$ cat config.mk
export PLATFORM = asap7
export DESIGN_NAME = priority_arbiter_ctrl
export DESIGN_NICKNAME = d
export VERILOG_FILES = /design/src/rtl/arb_pkg.sv /design/src/rtl/arb_pick.sv /design/src/rtl/priority_arbiter_ctrl.sv
export SDC_FILE = /design/constraint.sdc
export NUM_CORES = 1
export LEC_CHECK = 0
export BUFFER_PORTS_ARGS = -buffer_cell BUFx2_ASAP7_75t_R
export CAP_MARGIN = 20
export CORE_AREA = 1 1 9.1 9.3
export CORNER = WC
export CTS_CLUSTER_DIAMETER = 15
export DETAILED_ROUTE_END_ITERATION = 10
export DIE_AREA = 0 0 10.1 10.3
export SLEW_MARGIN = 0
export SYNTH_ARGS = -nofsm -noshare
export SYNTH_HDL_FRONTEND = slang
export SYNTH_SLANG_ARGS = --single-unit
export TNS_END_PERCENT = 1
$ cat constraint.sdc
# times in ps, capacitances in fF
create_clock -name clk -period 580 [get_ports clk]
set_clock_uncertainty 10 [all_clocks]
set_input_delay 116 -clock clk [delete_from_list [all_inputs] [get_ports clk]]
set_output_delay 116 -clock clk [all_outputs]
set_load 2 [all_outputs]
$ cat src/rtl/arb_pkg.sv
// ============================================================================
// Package     : arb_pkg
// Description : Shared definitions for the priority arbiter controller.
//               Holds the FSM state encoding and the default sizing
//               constants used by priority_arbiter_ctrl and arb_pick.
// Revision    : 1.0 - initial release
// ============================================================================
`default_nettype none

package arb_pkg;

  localparam int ARB_N_DEFAULT        = 8;
  localparam int ARB_IDXW_DEFAULT     = 3;
  localparam int ARB_MAX_HOLD_DEFAULT = 16;
  localparam int ARB_CNTW_DEFAULT     = 8;

  typedef enum logic [1:0] {
    ST_IDLE  = 2'd0,
    ST_GRANT = 2'd1,
    ST_GAP   = 2'd2
  } arb_state_t;

endpackage

`default_nettype wire

$ cat src/rtl/arb_pick.sv
// ============================================================================
// Module      : arb_pick
// Description : Combinational winner search. Scans i_req_masked starting at
//               index i_start, wrapping modulo N; the first set bit found
//               wins. With i_start = 0 this is a plain lowest-index-first
//               priority encoder.
// Ports       : i_req_masked  [N]    candidate request vector
//               i_start       [IDXW] first index examined
//               o_found              at least one candidate was set
//               o_winner_oh   [N]    one-hot winner (zero when !o_found)
//               o_winner_code [IDXW] binary winner (zero when !o_found)
// Revision    : 1.0 - initial release
// ============================================================================
`default_nettype none

module arb_pick
  import arb_pkg::*;
#(
  parameter int N    = ARB_N_DEFAULT,
  parameter int IDXW = ARB_IDXW_DEFAULT
) (
  input  logic [N-1:0]    i_req_masked,
  input  logic [IDXW-1:0] i_start,
  output logic            o_found,
  output logic [N-1:0]    o_winner_oh,
  output logic [IDXW-1:0] o_winner_code
);

  logic [IDXW-1:0] w_idx;

  // Walk from the farthest offset back to the start so that the candidate
  // closest to i_start is the last one written and therefore wins.
  // N is a power of two, so the IDXW-bit add wraps modulo N for free.
  always_comb begin
    o_found       = 1'b0;
    o_winner_oh   = '0;
    o_winner_code = '0;
    w_idx         = '0;
    for (int k = N - 1; k >= 0; k--) begin
      w_idx = i_start + IDXW'(k);
      if (i_req_masked[w_idx]) begin
        o_found        = 1'b1;
        o_winner_oh    = '0;
        o_winner_oh[w_idx] = 1'b1;
        o_winner_code  = w_idx;
      end
    end
  end

endmodule

`default_nettype wire

$ cat src/rtl/priority_arbiter_ctrl.sv
// ============================================================================
// Module      : priority_arbiter_ctrl
// Description : Shares one resource among N requesters. A winner is chosen
//               by arb_pick, granted with a registered one-hot grant plus a
//               binary code, and held while its request stays asserted, up
//               to MAX_HOLD cycles. Every grant is followed by one dead GAP
//               cycle; a requester revoked by the hold limit is excluded from
//               the arbitration done in that GAP cycle.
// Config      : ARB_ROUND_ROBIN_EN - when defined, the search starts just
//               after the previous owner (rotating priority); otherwise
//               index 0 always has the highest priority.
// Ports       : clk                 rising-edge clock
//               rst                 asynchronous active-high reset
//               req       [N]       request vector, bit i = requester i
//               gnt       [N]       registered one-hot grant, zero when idle
//               gnt_code  [IDXW]    binary owner index, zero when !gnt_valid
//               gnt_valid           a grant is active
//               timeout             one-cycle pulse on forced revocation
// Revision    : 1.0 - initial release
// ============================================================================
`default_nettype none

module priority_arbiter_ctrl
  import arb_pkg::*;
#(
  parameter int N        = ARB_N_DEFAULT,
  parameter int IDXW     = ARB_IDXW_DEFAULT,
  parameter int MAX_HOLD = ARB_MAX_HOLD_DEFAULT,
  parameter int CNTW     = ARB_CNTW_DEFAULT
) (
  input  logic            clk,
  input  logic            rst,
  input  logic [N-1:0]    req,
  output logic [N-1:0]    gnt,
  output logic [IDXW-1:0] gnt_code,
  output logic            gnt_valid,
  output logic            timeout
);

  localparam logic [CNTW-1:0] C_HOLD_LAST = CNTW'(MAX_HOLD - 1);

  arb_state_t      r_state,      w_state_nxt;
  logic [N-1:0]    r_gnt,        w_gnt_nxt;
  logic [IDXW-1:0] r_gnt_code,   w_gnt_code_nxt;
  logic            r_gnt_valid,  w_gnt_valid_nxt;
  logic            r_timeout,    w_timeout_nxt;
  logic [CNTW-1:0] r_hold_cnt,   w_hold_cnt_nxt;
  logic [IDXW-1:0] r_last_owner, w_last_owner_nxt;
  logic            r_mask_vld,   w_mask_vld_nxt;
  logic [IDXW-1:0] r_mask_idx,   w_mask_idx_nxt;

  logic [N-1:0]    w_mask_oh;
  logic [N-1:0]    w_req_masked;
  logic [IDXW-1:0] w_start;
  logic            w_found;
  logic [N-1:0]    w_win_oh;
  logic [IDXW-1:0] w_win_code;

  // The mask is only ever set while in GAP, so applying it unconditionally
  // has no effect in IDLE.
  assign w_mask_oh    = r_mask_vld ? ({{(N-1){1'b0}}, 1'b1} << r_mask_idx) : '0;
  assign w_req_masked = req & ~w_mask_oh;

`ifdef ARB_ROUND_ROBIN_EN
  assign w_start = r_last_owner + IDXW'(1);
`else
  assign w_start = '0;
`endif

  arb_pick #(
    .N    (N),
    .IDXW (IDXW)
  ) u_pick (
    .i_req_masked  (w_req_masked),
    .i_start       (w_start),
    .o_found       (w_found),
    .o_winner_oh   (w_win_oh),
    .o_winner_code (w_win_code)
  );

  always_comb begin
    w_state_nxt      = r_state;
    w_gnt_nxt        = '0;
    w_gnt_code_nxt   = '0;
    w_gnt_valid_nxt  = 1'b0;
    w_timeout_nxt    = 1'b0;
    w_hold_cnt_nxt   = r_hold_cnt;
    w_last_owner_nxt = r_last_owner;
    w_mask_vld_nxt   = r_mask_vld;
    w_mask_idx_nxt   = r_mask_idx;

    case (r_state)
      ST_IDLE: begin
        if (w_found) begin
          w_state_nxt      = ST_GRANT;
          w_gnt_nxt        = w_win_oh;
          w_gnt_code_nxt   = w_win_code;
          w_gnt_valid_nxt  = 1'b1;
          w_hold_cnt_nxt   = '0;
          w_last_owner_nxt = w_win_code;
        end
      end

      ST_GRANT: begin
        // A dropped request beats the hold limit on the same edge.
        if (!req[r_last_owner]) begin
          w_state_nxt    = ST_GAP;
          w_mask_vld_nxt = 1'b0;
        end else if (r_hold_cnt == C_HOLD_LAST) begin
          w_state_nxt    = ST_GAP;
          w_timeout_nxt  = 1'b1;
          w_mask_vld_nxt = 1'b1;
          w_mask_idx_nxt = r_last_owner;
        end else begin
          w_gnt_nxt       = r_gnt;
          w_gnt_code_nxt  = r_gnt_code;
          w_gnt_valid_nxt = 1'b1;
          w_hold_cnt_nxt  = r_hold_cnt + CNTW'(1);
        end
      end

      ST_GAP: begin
        w_mask_vld_nxt = 1'b0;
        if (w_found) begin
          w_state_nxt      = ST_GRANT;
          w_gnt_nxt        = w_win_oh;
          w_gnt_code_nxt   = w_win_code;
          w_gnt_valid_nxt  = 1'b1;
          w_hold_cnt_nxt   = '0;
          w_last_owner_nxt = w_win_code;
        end else begin
          w_state_nxt = ST_IDLE;
        end
      end

      default: begin
        w_state_nxt    = ST_IDLE;
        w_mask_vld_nxt = 1'b0;
      end
    endcase
  end

  always_ff @(posedge clk or posedge rst) begin
    if (rst) begin
      r_state      <= ST_IDLE;
      r_gnt        <= '0;
      r_gnt_code   <= '0;
      r_gnt_valid  <= 1'b0;
      r_timeout    <= 1'b0;
      r_hold_cnt   <= '0;
      r_last_owner <= IDXW'(N - 1);
      r_mask_vld   <= 1'b0;
      r_mask_idx   <= '0;
    end else begin
      r_state      <= w_state_nxt;
      r_gnt        <= w_gnt_nxt;
      r_gnt_code   <= w_gnt_code_nxt;
      r_gnt_valid  <= w_gnt_valid_nxt;
      r_timeout    <= w_timeout_nxt;
      r_hold_cnt   <= w_hold_cnt_nxt;
      r_last_owner <= w_last_owner_nxt;
      r_mask_vld   <= w_mask_vld_nxt;
      r_mask_idx   <= w_mask_idx_nxt;
    end
  end

  assign gnt       = r_gnt;
  assign gnt_code  = r_gnt_code;
  assign gnt_valid = r_gnt_valid;
  assign timeout   = r_timeout;

endmodule

`default_nettype wire
==> tab_implementation.tex, run 1 <==
\begin{tabular}{lr}
\hline
Metric & Value \\
\hline
\multicolumn{2}{l}{\textbf{Route}} \\
\quad Length of routed M4 wiring & 41 um \\
\quad Routed length per instance & 1.72 um \\
\quad M3 wire length & roughly 280 um \\
\quad Total number of vias & 2,069 \\
\quad Via-per-instance ratio & 6.43 \\
\quad Total wire length after detailed routing & 555 um \\
\quad Number of violations reported at the end of detailed-routing iteration 0 & 36 \\
\quad Length of routed wiring on M2 & around 220 um \\
\quad DRT antenna net count & 0 \\
\quad Post-route DRC & 0 \\
\quad Pre-Repair DR Iteration Count & 4 \\
\multicolumn{2}{l}{\textbf{Clock network}} \\
\quad H-tree depth & 2 \\
\quad Num CTS Buffers & 5 \\
\quad Root cell of the clock tree & BUFx2\_ASAP7\_75t\_R \\
\quad Number of gates given a new drive strength after cts & 0 \\
\quad Post-CTS Setup Bufs & 0 \\
\quad Clock tree from TritonCTS & done \\
\quad Clock tree buffer depth & 2 \\
\quad Number of clock sinks & 30 \\
\quad Clock transition time at the flip-flop clock pins of the worst setup and hold paths & roughly 46 ps \\
\quad Hold bufs inserted after CTS & 0 \\
\quad Clock latency reported for the late side of the worst-skew pair & 75 ps \\
\multicolumn{2}{l}{\textbf{Logic synthesis}} \\
\quad Post-synth design cell area & around 29 um\^{}2 \\
\quad Synth Warn \# & 1 \\
\quad Synth async-reset ratio & 1.00 \\
\quad Cell types occupying the most area after synthesis & DFFASRHQNx1\_ASAP7\_75t\_R 40\%, OAI21x1\_ASAP7\_75t\_R 5.3\%, INVx1\_ASAP7\_75t\_R 4.9\% \\
\quad Number of instances in the synthesized netlist & roughly 210 \\
\quad Synth Flop Type & DFFASRHQNx1\_ASAP7\_75t\_R \\
\quad Count of distinct cell types in the synthesized netlist & 33 \\
\quad FF+latch count, synth & 30 \\
\quad Biggest area consumer among synthesized cells & DFFASRHQNx1\_ASAP7\_75t\_R \\
\quad Average cell area after synthesis & 0.135 um\^{}2 \\
\quad Area share of the largest cell type after synthesis & 0.397 \\
\quad Sequential area share after synthesis & 0.397 \\
\multicolumn{2}{l}{\textbf{Floorplanning}} \\
\quad Starting density of the core & 0.439 \\
\quad Vertical extent of the die & 10.3 um \\
\quad Die X-Extent & 10.1 um \\
\quad Area of the die & around 100 um\^{}2 \\
\quad Total number of placement rows & 30 \\
\quad Core region area & 65.2 um\^{}2 \\
\quad Top-level port count & 23 \\
\multicolumn{2}{l}{\textbf{Power}} \\
\quad Design Power & 0.164 mW \\
\quad Cell-internal power & about 0.093 mW \\
\quad Maximum vdd drop & 1.30 mV \\
\quad Net switching component of the power & 0.0708 mW \\
\quad Power per standard cell area & 4990 nW/um\^{}2 \\
\quad Sequential share of power & 0.334 \\
\quad Static power due to leakage & between 300 and 400 nW \\
\quad Switching Share & 0.431 \\
\quad Relative contribution of the clock network to total power & 0.208 \\
\quad Portion of total power attributed to combinational logic & 0.458 \\
\multicolumn{2}{l}{\textbf{GRT}} \\
\quad Pin count of the biggest net entering global routing & 31 \\
\quad Via count of the first global-routing pass & 1,864 \\
\quad Wire length of the first global-routing pass & 908 um \\
\quad GRT overflow & 0 \\
\quad Total routing usage reported by global routing & 0.0684 \\
\multicolumn{2}{l}{\textbf{Status}} \\
\quad Run status & finished clean \\
\multicolumn{2}{l}{\textbf{Worst setup path}} \\
\quad Largest delay share family, worst path & simple AND/OR/NAND/NOR gates \\
\quad Critical Path End Type & flop \\
\quad Worst path bufs/invs & 1 \\
\quad Type of origin of the critical path & flop \\
\quad Arrival time of data at the critical path endpoint & 555 ps \\
\quad Critical-path top delay cell & DFFASRHQNx1\_ASAP7\_75t\_R \\
\quad List of cells traversed by the critical path & INVx1 -> AO21x1 -> OA22x2 -> OR5x1 -> AND2x2 -> OAI21x1 \\
\quad Maximum cell stage delay along the critical path & roughly 130 ps \\
\quad Worst-path maximum fanout & 8 \\
\quad Crit Path Class & flop to flop \\
\quad Required time of the critical path & a little over 600 ps \\
\multicolumn{2}{l}{\textbf{Layout}} \\
\quad Layout-stage area growth over the synthesis result & 15.1\% \\
\quad Fraction of final layout cells with drive strength greater than 1 & 0.298 \\
\quad Layout net count & 272 \\
\quad Area of combinational cells with multiple inputs & 14.1 um\^{}2 \\
\quad Fin util & 0.506 \\
\quad N\_diodes & 0 \\
\quad Total of fill cells in the finished design & 369 \\
\quad Register cell area after layout & 11.4 um\^{}2 \\
\multicolumn{2}{l}{\textbf{STA}} \\
\quad Setup TNS & 0 ps \\
\quad Max-slew violation count & 0 \\
\quad Slew headroom & 0.328 \\
\quad Crit path time final & 525 ps \\
\quad Fmax & 1900 MHz \\
\quad Setup repair after global routing missed its margin & no \\
\quad Pin slew with the least headroom to its limit & 215 ps \\
\quad Final number of setup-violating endpoints & 0 \\
\quad Number of hold violations in the final report & 0 \\
\quad Ratio of final minimum period to clock period & 0.905 \\
\multicolumn{2}{l}{\textbf{Placed design}} \\
\quad Weighted congestion at the end of routability-driven global placement & 0.544 \\
\quad HPWL after detailed placement & 427 um \\
\quad IO buf count & 22 \\
\multicolumn{2}{l}{\textbf{Worst hold path}} \\
\quad Tightest Hold Check Type & primary input to flop \\
\multicolumn{2}{l}{\textbf{Job}} \\
\quad Max cap viols & 0 \\
\hline
\end{tabular}
==> through the flow <==
stage                     hold WS (ps)  setup slack (ps)  cells  instance area, um^2
after floorplan                   69.5              32.2    241                 29.9
after global placement            73.3              62.3    315                 32.2
after detailed placement          74.0              58.5    315                 32.2
after CTS                         65.3              56.5    322                 33.0
after global routing              63.2              37.9    322                 33.0
final                             69.0              54.9    322                 33.0
==> cells in the final DEF (no fill, tap or decap), types with 4 or more instances in the layout <==
| cell | count |
|---|---|
| OA211x2_ASAP7_75t_R | 4 |
| INVx1_ASAP7_75t_R | 31 |
| AO21x1_ASAP7_75t_R | 15 |
| OR3x1_ASAP7_75t_R | 10 |
| OR2x2_ASAP7_75t_R | 7 |
| BUFx2_ASAP7_75t_R | 35 |
| OAI21x1_ASAP7_75t_R | 13 |
| AOI21x1_ASAP7_75t_R | 7 |
| AND2x2_ASAP7_75t_R | 10 |
| NOR2x1_ASAP7_75t_R | 6 |
| OAI22x1_ASAP7_75t_R | 5 |
| NAND2x1_ASAP7_75t_R | 12 |
| AO32x1_ASAP7_75t_R | 8 |
| TIEHIx1_ASAP7_75t_R | 30 |
| AND3x1_ASAP7_75t_R | 5 |
| OA21x2_ASAP7_75t_R | 8 |
| DFFASRHQNx1_ASAP7_75t_R | 30 |
| AOI211x1_ASAP7_75t_R | 4 |
==> power groups by stage <==
stage / registers, mW / clock network, mW / logic (mW)
2_1_floorplan: 0.0554 / 0 / 0.0730
3_3_place_gp: 0.0560 / 0 / 0.0758
3_5_place_dp: 0.0562 / 0 / 0.0757
4_1_cts: 0.0550 / 0.0349 / 0.0758
5_1_grt: 0.0557 / 0.0360 / 0.0795
6_report: 0.0549 / 0.0342 / 0.0752
==> sequential cells by signal (all words and copies together), names as in the netlist <==
signal        count
r_last_owner      3
r_mask_idx        3
timeout           1
r_state           2
gnt               8
gnt_valid         1
r_hold_cnt        8
gnt_code          3
r_mask_vld        1
==> synthesized netlist by cell type, drive strengths merged (6+ instances only) <==
| master | instances |
|---|---|
| AND2 | 11 |
| AO21 | 15 |
| AO32 | 8 |
| AOI21 | 7 |
| BUF | 16 |
| DFFASRHQN | 30 |
| INV | 32 |
| NAND2 | 13 |
| NOR2 | 6 |
| OA21 | 8 |
| OAI21 | 13 |
| OR2 | 7 |
| OR3 | 10 |
==> cells by family after synthesis <==
group           synth area share
buf+inv                    0.107
flops                      0.397
compound gates             0.283
other cells              0.00153
simple gates               0.211
==> per-layer routing <==
layer / GRT usage / share of wire
M5: 0.0207 / 0.025
M4: 0.0239 / 0.074
M6: 0 / 0
M3: 0.135 / 0.51
M7: 0 / 0
M2: 0.154 / 0.39
==> tightest hold or removal path, cell delays in order <==
cell and delay (ps):
BUFx2_ASAP7_75t_R 33, OAI21x1_ASAP7_75t_R 17, OAI22x1_ASAP7_75t_R 14
==> final timing paths <==
path | from | end | slack [ps] | depth (start not counted)
min reg2reg | gnt_code[0] | gnt_code[0] | 71 | 1
min | req[4] | gnt[4] | 69 | 3
min in group asynchronous | rst | gnt[1] | 76 | 2
max in group asynchronous | rst | r_last_owner[2] | 378 | 2
max reg2reg | r_mask_idx[0] | r_last_owner[0] | 55 | 6
max | r_mask_idx[0] | r_last_owner[0] | 55 | 6
==> layout make-up <==
cell class	count	area share
sequential	30	0.345
tap	60	0.0531
tie	30	0.0398
inverter	32	0.0429
clock buffer	7	0.0235
timing repair buffer	30	0.0664
multi-input combinational	133	0.429
Power figures use the tool's default switching activity.
==> run 2: changes to the inputs <==
--- a/config.mk
+++ b/config.mk
@@ -12,6 +12,7 @@
 export CTS_CLUSTER_DIAMETER = 15
 export DETAILED_ROUTE_END_ITERATION = 10
 export DIE_AREA = 0 0 10.1 10.3
+export PLACE_DENSITY = 0.67
 export SLEW_MARGIN = 0
 export SYNTH_ARGS = -nofsm -noshare
 export SYNTH_HDL_FRONTEND = slang
==> constraint.sdc (replaced) <==
# times in ps, capacitances in fF
create_clock -name clk -period 426 [get_ports clk]
set_clock_uncertainty 10 [all_clocks]
set_input_delay 85.2 -clock clk [delete_from_list [all_inputs] [get_ports clk]]
set_output_delay 85.2 -clock clk [all_outputs]
set_load 2 [all_outputs]
==> run 2 against run 1 <==
Net effect:
- the flow now finishes with violations (negative setup slack)
- total power up 50%
- critical path depth grew 1
- final area grew 12%
- non-clock buffer count up 47
- sequential share of layout area fell by 3.8 points
- core utilization increased by 6.2 points
- via count rose by 8.9%
- clock-buffer cell count rose by 1
- die area unchanged
- maximum frequency increased by 14%
- sequential power is 30% higher
- critical path type unchanged
- critical endpoint is now r_hold_cnt[3]
- highest routed layer unchanged
==> tab_implementation.tex, run 2 (synthesis gave the netlist of run 1 again) <==
\begin{tabular}{lr}
\hline
Metric & Value \\
\hline
\multicolumn{2}{l}{\textbf{Status}} \\
\quad Run status & complete, but fails checks \\
\quad Violations in the final reports & negative setup slack \\
\multicolumn{2}{l}{\textbf{Floorplanning}} \\
\quad Core region area & 65.2 um\^{}2 (unchanged) \\
\quad Die X-Extent & 10.1 um (unchanged) \\
\quad Area of the die & 104 um\^{}2 (unchanged) \\
\quad Top-level port count & 23 (unchanged) \\
\quad Starting density of the core & 0.439 (unchanged) \\
\quad Total number of placement rows & 30 (unchanged) \\
\quad Vertical extent of the die & 10.3 um (unchanged) \\
\multicolumn{2}{l}{\textbf{Worst setup path}} \\
\quad Critical Path End Type & flop \\
\quad List of cells traversed by the critical path & AND2x2 -> AO21x1 -> OA22x2 -> OR5x1 -> BUFx3 -> AOI211x1 -> OR3x1 \\
\quad Crit Path Class & flop to flop \\
\quad Maximum cell stage delay along the critical path & 121 ps (-7 ps) \\
\quad Largest delay share family, worst path & simple AND/OR/NAND/NOR gates \\
\quad Type of origin of the critical path & flop \\
\quad Arrival time of data at the critical path endpoint & 498 ps (-57 ps) \\
\quad Worst path bufs/invs & 1 (unchanged) \\
\quad Critical-path top delay cell & DFFASRHQNx1\_ASAP7\_75t\_R \\
\quad Worst-path maximum fanout & 6 (-2) \\
\quad Required time of the critical path & 463 ps (-146 ps) \\
\multicolumn{2}{l}{\textbf{Placed design}} \\
\quad Post-detailed-placement cell area & 35.8 um\^{}2 (+11\%) \\
\quad HPWL after detailed placement & 485 um (+13\%) \\
\quad Weighted congestion at the end of routability-driven global placement & 0.566 (+4.1\%) \\
\quad IO buf count & 22 (unchanged) \\
\multicolumn{2}{l}{\textbf{STA}} \\
\quad Setup repair after global routing missed its margin & yes \\
\quad Pin slew with the least headroom to its limit & 158 ps (-56.6 ps) \\
\quad Post-layout worst setup margin & -34.5 ps (-89.4 ps) \\
\quad Slew headroom & 0.505 (+0.177) \\
\quad Final number of setup-violating endpoints & 24 (+24) \\
\quad Fmax & 2170 MHz (+14\%) \\
\quad Ratio of final minimum period to clock period & 1.08 (+0.176) \\
\quad Hold slack final & 29.8 ps (-39.3 ps) \\
\quad Number of hold violations in the final report & 0 (unchanged) \\
\quad Crit path time final & 461 ps (-64.6 ps) \\
\quad Max-slew violation count & 0 (unchanged) \\
\multicolumn{2}{l}{\textbf{Power}} \\
\quad Relative contribution of the clock network to total power & 0.188 (-0.020) \\
\quad Portion of total power attributed to combinational logic & 0.522 (+0.064) \\
\quad Design Power & 0.247 mW (+50\%) \\
\quad Switching Share & 0.412 (-0.0189) \\
\quad Static power due to leakage & 408 nW (+22\%) \\
\quad Maximum vdd drop & 1.79 mV (+38\%) \\
\quad Sequential share of power & 0.290 (-0.044) \\
\quad Net switching component of the power & 0.102 mW (+44\%) \\
\quad Cell-internal power & 0.145 mW (+55\%) \\
\quad Power per standard cell area & 6680 nW/um\^{}2 (+34\%) \\
\multicolumn{2}{l}{\textbf{Layout}} \\
\quad Total of fill cells in the finished design & 381 (+3.3\%) \\
\quad N\_diodes & 0 (unchanged) \\
\quad Layout-stage area growth over the synthesis result & 29.1\% \\
\quad Layout net count & 319 (+17\%) \\
\quad Commonest cells after routing, fill and taps aside & 75 x BUFx2\_ASAP7\_75t\_R, 31 x INVx1\_ASAP7\_75t\_R, 30 x DFFASRHQNx1\_ASAP7\_75t\_R, 30 x TIEHIx1\_ASAP7\_75t\_R, 15 x AO21x1\_ASAP7\_75t\_R \\
\quad Most frequent standard cell in the layout excluding fill and tap cells & BUFx2\_ASAP7\_75t\_R \\
\quad Post-layout instance area & 37.0 um\^{}2 (+12\%) \\
\quad Fraction of final layout cells with drive strength greater than 1 & 0.419 (+0.122) \\
\multicolumn{2}{l}{\textbf{Route}} \\
\quad Post-route DRC & 0 (unchanged) \\
\quad DRT antenna net count & 0 (unchanged) \\
\quad Total number of vias & 2,254 (+8.9\%) \\
\quad Pre-Repair DR Iteration Count & 2 (-2) \\
\quad Number of violations reported at the end of detailed-routing iteration 0 & 24 (-33\%) \\
\quad M3 wire length & 313 um (+11\%) \\
\quad Routed length per instance & 1.60 um (-7.3\%) \\
\quad Total wire length after detailed routing & 591 um (+6.5\%) \\
\quad Via-per-instance ratio & 6.09 (-5.2\%) \\
\quad Length of routed wiring on M2 & 218 um (unchanged) \\
\quad Length of routed M4 wiring & 46 um (+12\%) \\
\multicolumn{2}{l}{\textbf{Clock network}} \\
\quad Number of clock sinks & 30 (unchanged) \\
\quad Clock tree buffer depth & 2 (unchanged) \\
\quad Num CTS Buffers & 5 (unchanged) \\
\quad Clock transition time at the flip-flop clock pins of the worst setup and hold paths & 45 ps (about the same) \\
\quad Clock tree from TritonCTS & done \\
\quad Clock latency reported for the late side of the worst-skew pair & 74 ps (about the same) \\
\quad Root cell of the clock tree & BUFx2\_ASAP7\_75t\_R \\
\quad Post-CTS Setup Bufs & 0 (unchanged) \\
\quad H-tree depth & 2 (unchanged) \\
\multicolumn{2}{l}{\textbf{Worst hold path}} \\
\quad Tightest Hold Check Type & primary input to asynchronous set/reset pin \\
\multicolumn{2}{l}{\textbf{GRT}} \\
\quad GRT overflow & 0 (unchanged) \\
\quad Via count of the first global-routing pass & 2,159 (+16\%) \\
\quad Wire length of the first global-routing pass & 987 um (+8.7\%) \\
\quad Pin count of the biggest net entering global routing & 23 (-26\%) \\
\quad Total routing usage reported by global routing & 0.0740 (+0.00565) \\
\multicolumn{2}{l}{\textbf{Job}} \\
\quad Max cap viols & 0 (unchanged) \\
\hline
\end{tabular}
## run 2: changes by cell type in the layout (fill, tap and decap cells not counted), moves of 2 or more
cell,delta
AND3x1_ASAP7_75t_R,-2
BUFx6f_ASAP7_75t_R,+2
BUFx2_ASAP7_75t_R,+40
BUFx3_ASAP7_75t_R,+6
AND3x2_ASAP7_75t_R,+2
## run 2: worst paths after layout
check,slack [ps],cells past startpoint,start,endpoint
setup / recovery,-35,7,r_mask_idx[0],r_hold_cnt[3]
max in group asynchronous,248,3,rst,r_mask_idx[2]
min in group clk,63,4,req[4],gnt[4]
setup reg to reg,-35,7,r_mask_idx[0],r_hold_cnt[3]
hold / removal,30,2,rst,r_hold_cnt[0]
hold reg to reg,72,1,gnt[7],gnt[7]
## run 2: power groups by stage
stage	combinational [mW]	sequential [mW]	clock, mW
after floorplan	0.0994	0.0753	0
after global placement	0.126	0.0731	0
after detailed placement	0.126	0.0733	0
after CTS	0.129	0.0718	0.0473
after global routing	0.136	0.0724	0.0495
final	0.129	0.0716	0.0465
## run 2: final cells by class
cell class,count,area (um^2),area share
well taps,60,1.75,0.0473
multi-input cells,133,14.5,0.391
inverters,32,1.41,0.0382
repair buffers,77,5.85,0.158
flip-flops and latches,30,11.4,0.308
clock buffers,8,0.816,0.0221
tie cells,30,1.31,0.0355
## run 2: per-stage QoR
step	std cells	utilization	TNS, ps	setup WS (ps)
2_1_floorplan	241	-	-1895	-109
3_3_place_gp	362	0.549	-422	-27.0
3_5_place_dp	362	0.549	-453	-29.6
4_1_cts	370	0.564	-507	-35.0
5_1_grt	370	0.567	-795	-48.8
6_report	370	0.567	-523	-34.5
## run 2: repair_timing
action	in CTS	in global routing
endpoints found under the hold margin	0	0
pin swaps	6	1
hold buffers	0	0
setup endpoints to repair	27	28
gates resized for setup	7	2
## run 2: layer usage
| layer | vias up | track usage | share of wire |
|---|---|---|---|
| M5 | 0 | 0.0171 | 0.020 |
| M4 | 19 | 0.0167 | 0.078 |
| M6 | 0 | 0 | 0 |
| M2 | 1221 | 0.166 | 0.37 |
| M3 | 116 | 0.158 | 0.53 |
| M1 | 898 | - | - |
| M7 | - | 0 | 0 |
## run 2: worst register-to-register path: stages (launching register included)
cell and delay [ps]:
DFFASRHQNx1_ASAP7_75t_R 121, AND2x2_ASAP7_75t_R 48, AO21x1_ASAP7_75t_R 38, OA22x2_ASAP7_75t_R 44, OR5x1_ASAP7_75t_R 82, BUFx3_ASAP7_75t_R 42
AOI211x1_ASAP7_75t_R 22, OR3x1_ASAP7_75t_R 28
==> run 3: changes to the inputs <==
--- a/config.mk
+++ b/config.mk
@@ -5,6 +5,7 @@
 export SDC_FILE = /design/constraint.sdc
 export NUM_CORES = 1
 export LEC_CHECK = 0
+export ABC_AREA = 1
 export BUFFER_PORTS_ARGS = -buffer_cell BUFx2_ASAP7_75t_R
 export CAP_MARGIN = 20
 export CORE_AREA = 1 1 9.1 9.3
@@ -12,7 +13,7 @@
 export CTS_CLUSTER_DIAMETER = 15
 export DETAILED_ROUTE_END_ITERATION = 10
 export DIE_AREA = 0 0 10.1 10.3
-export PLACE_DENSITY = 0.67
+export PLACE_DENSITY = 0.66
 export SLEW_MARGIN = 0
 export SYNTH_ARGS = -nofsm -noshare
 export SYNTH_HDL_FRONTEND = slang
==> run 3 against run 2 <==
Net effect:
- the flow still finishes with violations (negative setup slack)
- global-route usage down 1.1 points
- first-iteration DRC count increased by 46%
- critical path depth grew 1
- die area stayed put
- setup slack gained 34 ps
- non-clock buffer count is 25 lower
- worst hold slack got worse by 7.3 ps
- via count is 16% lower
- synthesized cell count is 0.47% lower
- core utilization decreased by 2.6 points
- critical path type unchanged
- highest routed layer is now M6
==> tab_implementation.tex, run 3 <==
\begin{tabular}{lr}
\hline
Metric & Value \\
\hline
\multicolumn{2}{l}{\textbf{Status}} \\
\quad Run status & complete, but fails checks \\
\quad Violations in the final reports & negative setup slack \\
\multicolumn{2}{l}{\textbf{Clock network}} \\
\quad Clock latency reported for the late side of the worst-skew pair & 77 ps (+3 ps) \\
\quad Number of clock sinks & 30 (unchanged) \\
\quad H-tree depth & 2 (unchanged) \\
\quad Num CTS Buffers & 5 (unchanged) \\
\quad Hold bufs inserted after CTS & 0 (unchanged) \\
\quad Root cell of the clock tree & BUFx2\_ASAP7\_75t\_R \\
\quad Clock transition time at the flip-flop clock pins of the worst setup and hold paths & 48 ps (+4 ps) \\
\quad Clock tree buffer depth & 2 (unchanged) \\
\quad Clock tree from TritonCTS & done \\
\multicolumn{2}{l}{\textbf{Job}} \\
\quad Max cap viols & 0 (unchanged) \\
\multicolumn{2}{l}{\textbf{Floorplanning}} \\
\quad Starting density of the core & 0.434 (-0.00559) \\
\quad Total number of placement rows & 30 (unchanged) \\
\quad Vertical extent of the die & 10.3 um (unchanged) \\
\quad Area of the die & 104 um\^{}2 (unchanged) \\
\quad Top-level port count & 23 (unchanged) \\
\quad Core region area & 65.2 um\^{}2 (unchanged) \\
\quad Die X-Extent & 10.1 um (unchanged) \\
\multicolumn{2}{l}{\textbf{STA}} \\
\quad Final number of setup-violating endpoints & 3 (-88\%) \\
\quad Max-slew violation count & 0 (unchanged) \\
\quad Slew headroom & 0.559 (+0.0537) \\
\quad Setup repair after global routing missed its margin & yes \\
\quad Setup TNS & -2.01 ps (+521 ps) \\
\quad Fmax & 2340 MHz (+7.9\%) \\
\quad Crit path time final & 427 ps (-33.8 ps) \\
\quad Ratio of final minimum period to clock period & 1.00 (-0.0793) \\
\quad Pin slew with the least headroom to its limit & 141 ps (-17.2 ps) \\
\quad Number of hold violations in the final report & 0 (unchanged) \\
\quad Post-layout worst setup margin & -0.756 ps (+33.8 ps) \\
\multicolumn{2}{l}{\textbf{Layout}} \\
\quad N\_diodes & 0 (unchanged) \\
\quad Layout net count & 302 (-5.3\%) \\
\quad Commonest cells after routing, fill and taps aside & 51 x BUFx2\_ASAP7\_75t\_R, 43 x INVx1\_ASAP7\_75t\_R, 30 x DFFASRHQNx1\_ASAP7\_75t\_R, 30 x TIEHIx1\_ASAP7\_75t\_R \\
\quad Fraction of final layout cells with drive strength greater than 1 & 0.308 (-0.111) \\
\quad Layout-stage area growth over the synthesis result & 24.8\% \\
\quad Post-layout instance area & 35.3 um\^{}2 (-4.6\%) \\
\quad Most frequent standard cell in the layout excluding fill and tap cells & BUFx2\_ASAP7\_75t\_R \\
\quad Post-Layout Cell Count & 352 (-4.9\%) \\
\quad Total of fill cells in the finished design & 411 (+7.9\%) \\
\multicolumn{2}{l}{\textbf{Logic synthesis}} \\
\quad Area fraction in compound gates after synthesis & 0.210 (-0.0727) \\
\quad Sequential area share after synthesis & 0.402 (+0.00512) \\
\quad Area share of the largest cell type after synthesis & 0.402 (+0.00512) \\
\quad Biggest area consumer among synthesized cells & DFFASRHQNx1\_ASAP7\_75t\_R \\
\quad Fraction of synthesized cell area in xor and xnor cells & 0 (unchanged) \\
\quad Average cell area after synthesis & 0.134 um\^{}2 (-0.80\%) \\
\quad Cell types occupying the most area after synthesis & DFFASRHQNx1\_ASAP7\_75t\_R 40\%, OAI21x1\_ASAP7\_75t\_R 9.1\%, INVx1\_ASAP7\_75t\_R 6.8\% \\
\quad Number of instances in the synthesized netlist & 211 (-0.47\%) \\
\quad Synth async-reset ratio & 1.00 (unchanged) \\
\quad Basic-gate share of the synthesized area counting and, or, nand and nor cells & 0.260 (+0.0491) \\
\quad Post-synth design cell area & 28.3 um\^{}2 (-1.3\%) \\
\quad Synth Warn \# & 1 (unchanged) \\
\quad FF+latch count, synth & 30 (unchanged) \\
\quad Synth cell count leaders & 44 x INVx1\_ASAP7\_75t\_R, 30 x DFFASRHQNx1\_ASAP7\_75t\_R, 22 x NOR2x1\_ASAP7\_75t\_R, 22 x OAI21x1\_ASAP7\_75t\_R, 12 x AOI21x1\_ASAP7\_75t\_R \\
\quad Count of distinct cell types in the synthesized netlist & 29 (-12\%) \\
\quad Adder-cell share of the synthesized area & 0 (unchanged) \\
\quad Synth Flop Type & DFFASRHQNx1\_ASAP7\_75t\_R \\
\quad Dominant combinational cell family by area after synthesis & simple AND/OR/NAND/NOR gates \\
\quad Cell with the most instances after synthesis & INVx1\_ASAP7\_75t\_R \\
\multicolumn{2}{l}{\textbf{Power}} \\
\quad Maximum vdd drop & 2.43 mV (+36\%) \\
\quad Static power due to leakage & 358 nW (-12\%) \\
\quad Power per standard cell area & 7140 nW/um\^{}2 (+6.9\%) \\
\quad Design Power & 0.252 mW (+2.0\%) \\
\multicolumn{2}{l}{\textbf{Worst setup path}} \\
\quad Critical-path top delay cell & DFFASRHQNx1\_ASAP7\_75t\_R \\
\quad Crit Path Class & flop to flop \\
\quad List of cells traversed by the critical path & INVx1 -> NOR2x1 -> AOI21x1 -> NOR2x1 -> NAND2x2 -> OAI21x1 -> AND2x6 -> OAI21x1 \\
\quad Arrival time of data at the critical path endpoint & 462 ps (-36 ps) \\
\quad Maximum cell stage delay along the critical path & 121 ps (about the same) \\
\quad Critical Path End Type & flop \\
\quad Type of origin of the critical path & flop \\
\quad Largest delay share family, worst path & simple AND/OR/NAND/NOR gates \\
\quad Required time of the critical path & 461 ps (-2 ps) \\
\quad Worst path bufs/invs & 1 (unchanged) \\
\quad Worst-path maximum fanout & 5 (-1) \\
\multicolumn{2}{l}{\textbf{GRT}} \\
\quad GRT overflow & 0 (unchanged) \\
\quad Total routing usage reported by global routing & 0.0633 (-0.0107) \\
\quad Via count of the first global-routing pass & 1,849 (-14\%) \\
\quad Wire length of the first global-routing pass & 838 um (-15\%) \\
\quad Pin count of the biggest net entering global routing & 21 (-8.7\%) \\
\multicolumn{2}{l}{\textbf{Route}} \\
\quad Post-route DRC & 0 (unchanged) \\
\quad DRT antenna net count & 0 (unchanged) \\
\quad Total wire length after detailed routing & 499 um (-16\%) \\
\quad Pre-Repair DR Iteration Count & 4 (+2) \\
\quad Number of violations reported at the end of detailed-routing iteration 0 & 35 (+46\%) \\
\quad Via-per-instance ratio & 5.38 (-12\%) \\
\quad Routed length per instance & 1.42 um (-11\%) \\
\quad Total number of vias & 1,895 (-16\%) \\
\multicolumn{2}{l}{\textbf{Placed design}} \\
\quad Post-detailed-placement cell area & 33.5 um\^{}2 (-6.3\%) \\
\quad Weighted congestion at the end of routability-driven global placement & 0.566 (about the same) \\
\quad IO buf count & 22 (unchanged) \\
\quad HPWL after detailed placement & 400 um (-17\%) \\
\quad Cells after DPL & 335 (-7.5\%) \\
\multicolumn{2}{l}{\textbf{Worst hold path}} \\
\quad Tightest Hold Check Type & primary input to asynchronous set/reset pin \\
\hline
\end{tabular}
## run 3: cell types whose count changed after synthesis, sizes merged, moves of 6 or more
cell,before,now
NOR2,6,29
INV,32,52
NAND3,0,10
OAI21,13,22
BUF,16,8
AO21,15,8
OA21,8,1
OR2,7,1
OR3,10,4
## run 3: path summary, 6_finish.rpt
path / depth (start not counted) / from / end / slack (ps)
min reg2reg: 1 / gnt[7] / gnt[7] / 72
min: 2 / rst / r_hold_cnt[5] / 23
max in group asynchronous: 3 / rst / gnt_code[2] / 263
min in group clk: 4 / req[3] / gnt[3] / 59
max: 8 / r_mask_idx[0] / r_hold_cnt[7] / -0.8
max reg2reg: 8 / r_mask_idx[0] / r_hold_cnt[7] / -0.8
## run 3: power breakdown
group	internal [mW]	leakage (nW)	switching [mW]	total, mW
Clock	0.0247	13.2	0.0221	0.0468
Combinational	0.0522	287	0.0845	0.137
Sequential	0.0610	58.3	0.00699	0.0681
## run 3: final cells by class
class / count / area (um^2) / share of cell area
tie: 30 / 1.31 / 0.0372
inverter: 52 / 2.45 / 0.0695
clock buffer: 7 / 0.773 / 0.0219
sequential: 30 / 11.4 / 0.322
timing repair buffer: 52 / 4.08 / 0.116
tap: 60 / 1.75 / 0.0496
multi-input combinational: 121 / 13.5 / 0.384
## run 3: layer usage
| metal | wire (um) | vias up | track usage |
|---|---|---|---|
| M4 | 30 | 16 | 0.0207 |
| M2 | 188 | 1023 | 0.134 |
| M5 | 12 | 3 | 0.0199 |
| M6 | 1 | 0 | 0 |
| M1 | - | 788 | - |
| M7 | 0 | - | 0 |
| M3 | 266 | 65 | 0.133 |
## run 3: per-stage QoR
stage                     hold WS (ps)   util  setup WS, ps
after floorplan                   69.8      -          3.40
after global placement            72.9  0.514          6.48
after detailed placement          73.1  0.514          4.09
after CTS                         22.7  0.539         0.613
after global routing              22.4  0.541         -12.0
final                             22.5  0.541        -0.756
## run 3: cell families after synthesis
logic type	count (synthesis)
AND/OR/NAND/NOR	68
buffers and inverters	60
AO/OA/AOI/OAI	52
flip-flops	30
other	1
## run 3: worst reg2reg max path, delay by kind of cell, from the launching register on
family | cells | stage delay, ps
AO/OA/AOI/OAI | 3 | 85
buffers and inverters | 1 | 34
flip-flops | 1 | 121
AND/OR/NAND/NOR | 4 | 145
## run 3: repair_timing
action,CTS,global route
pin swaps,7,5
gates cloned,1,0
endpoints found under the setup margin,7,14
gates resized for setup,4,2
setup buffers,8,1
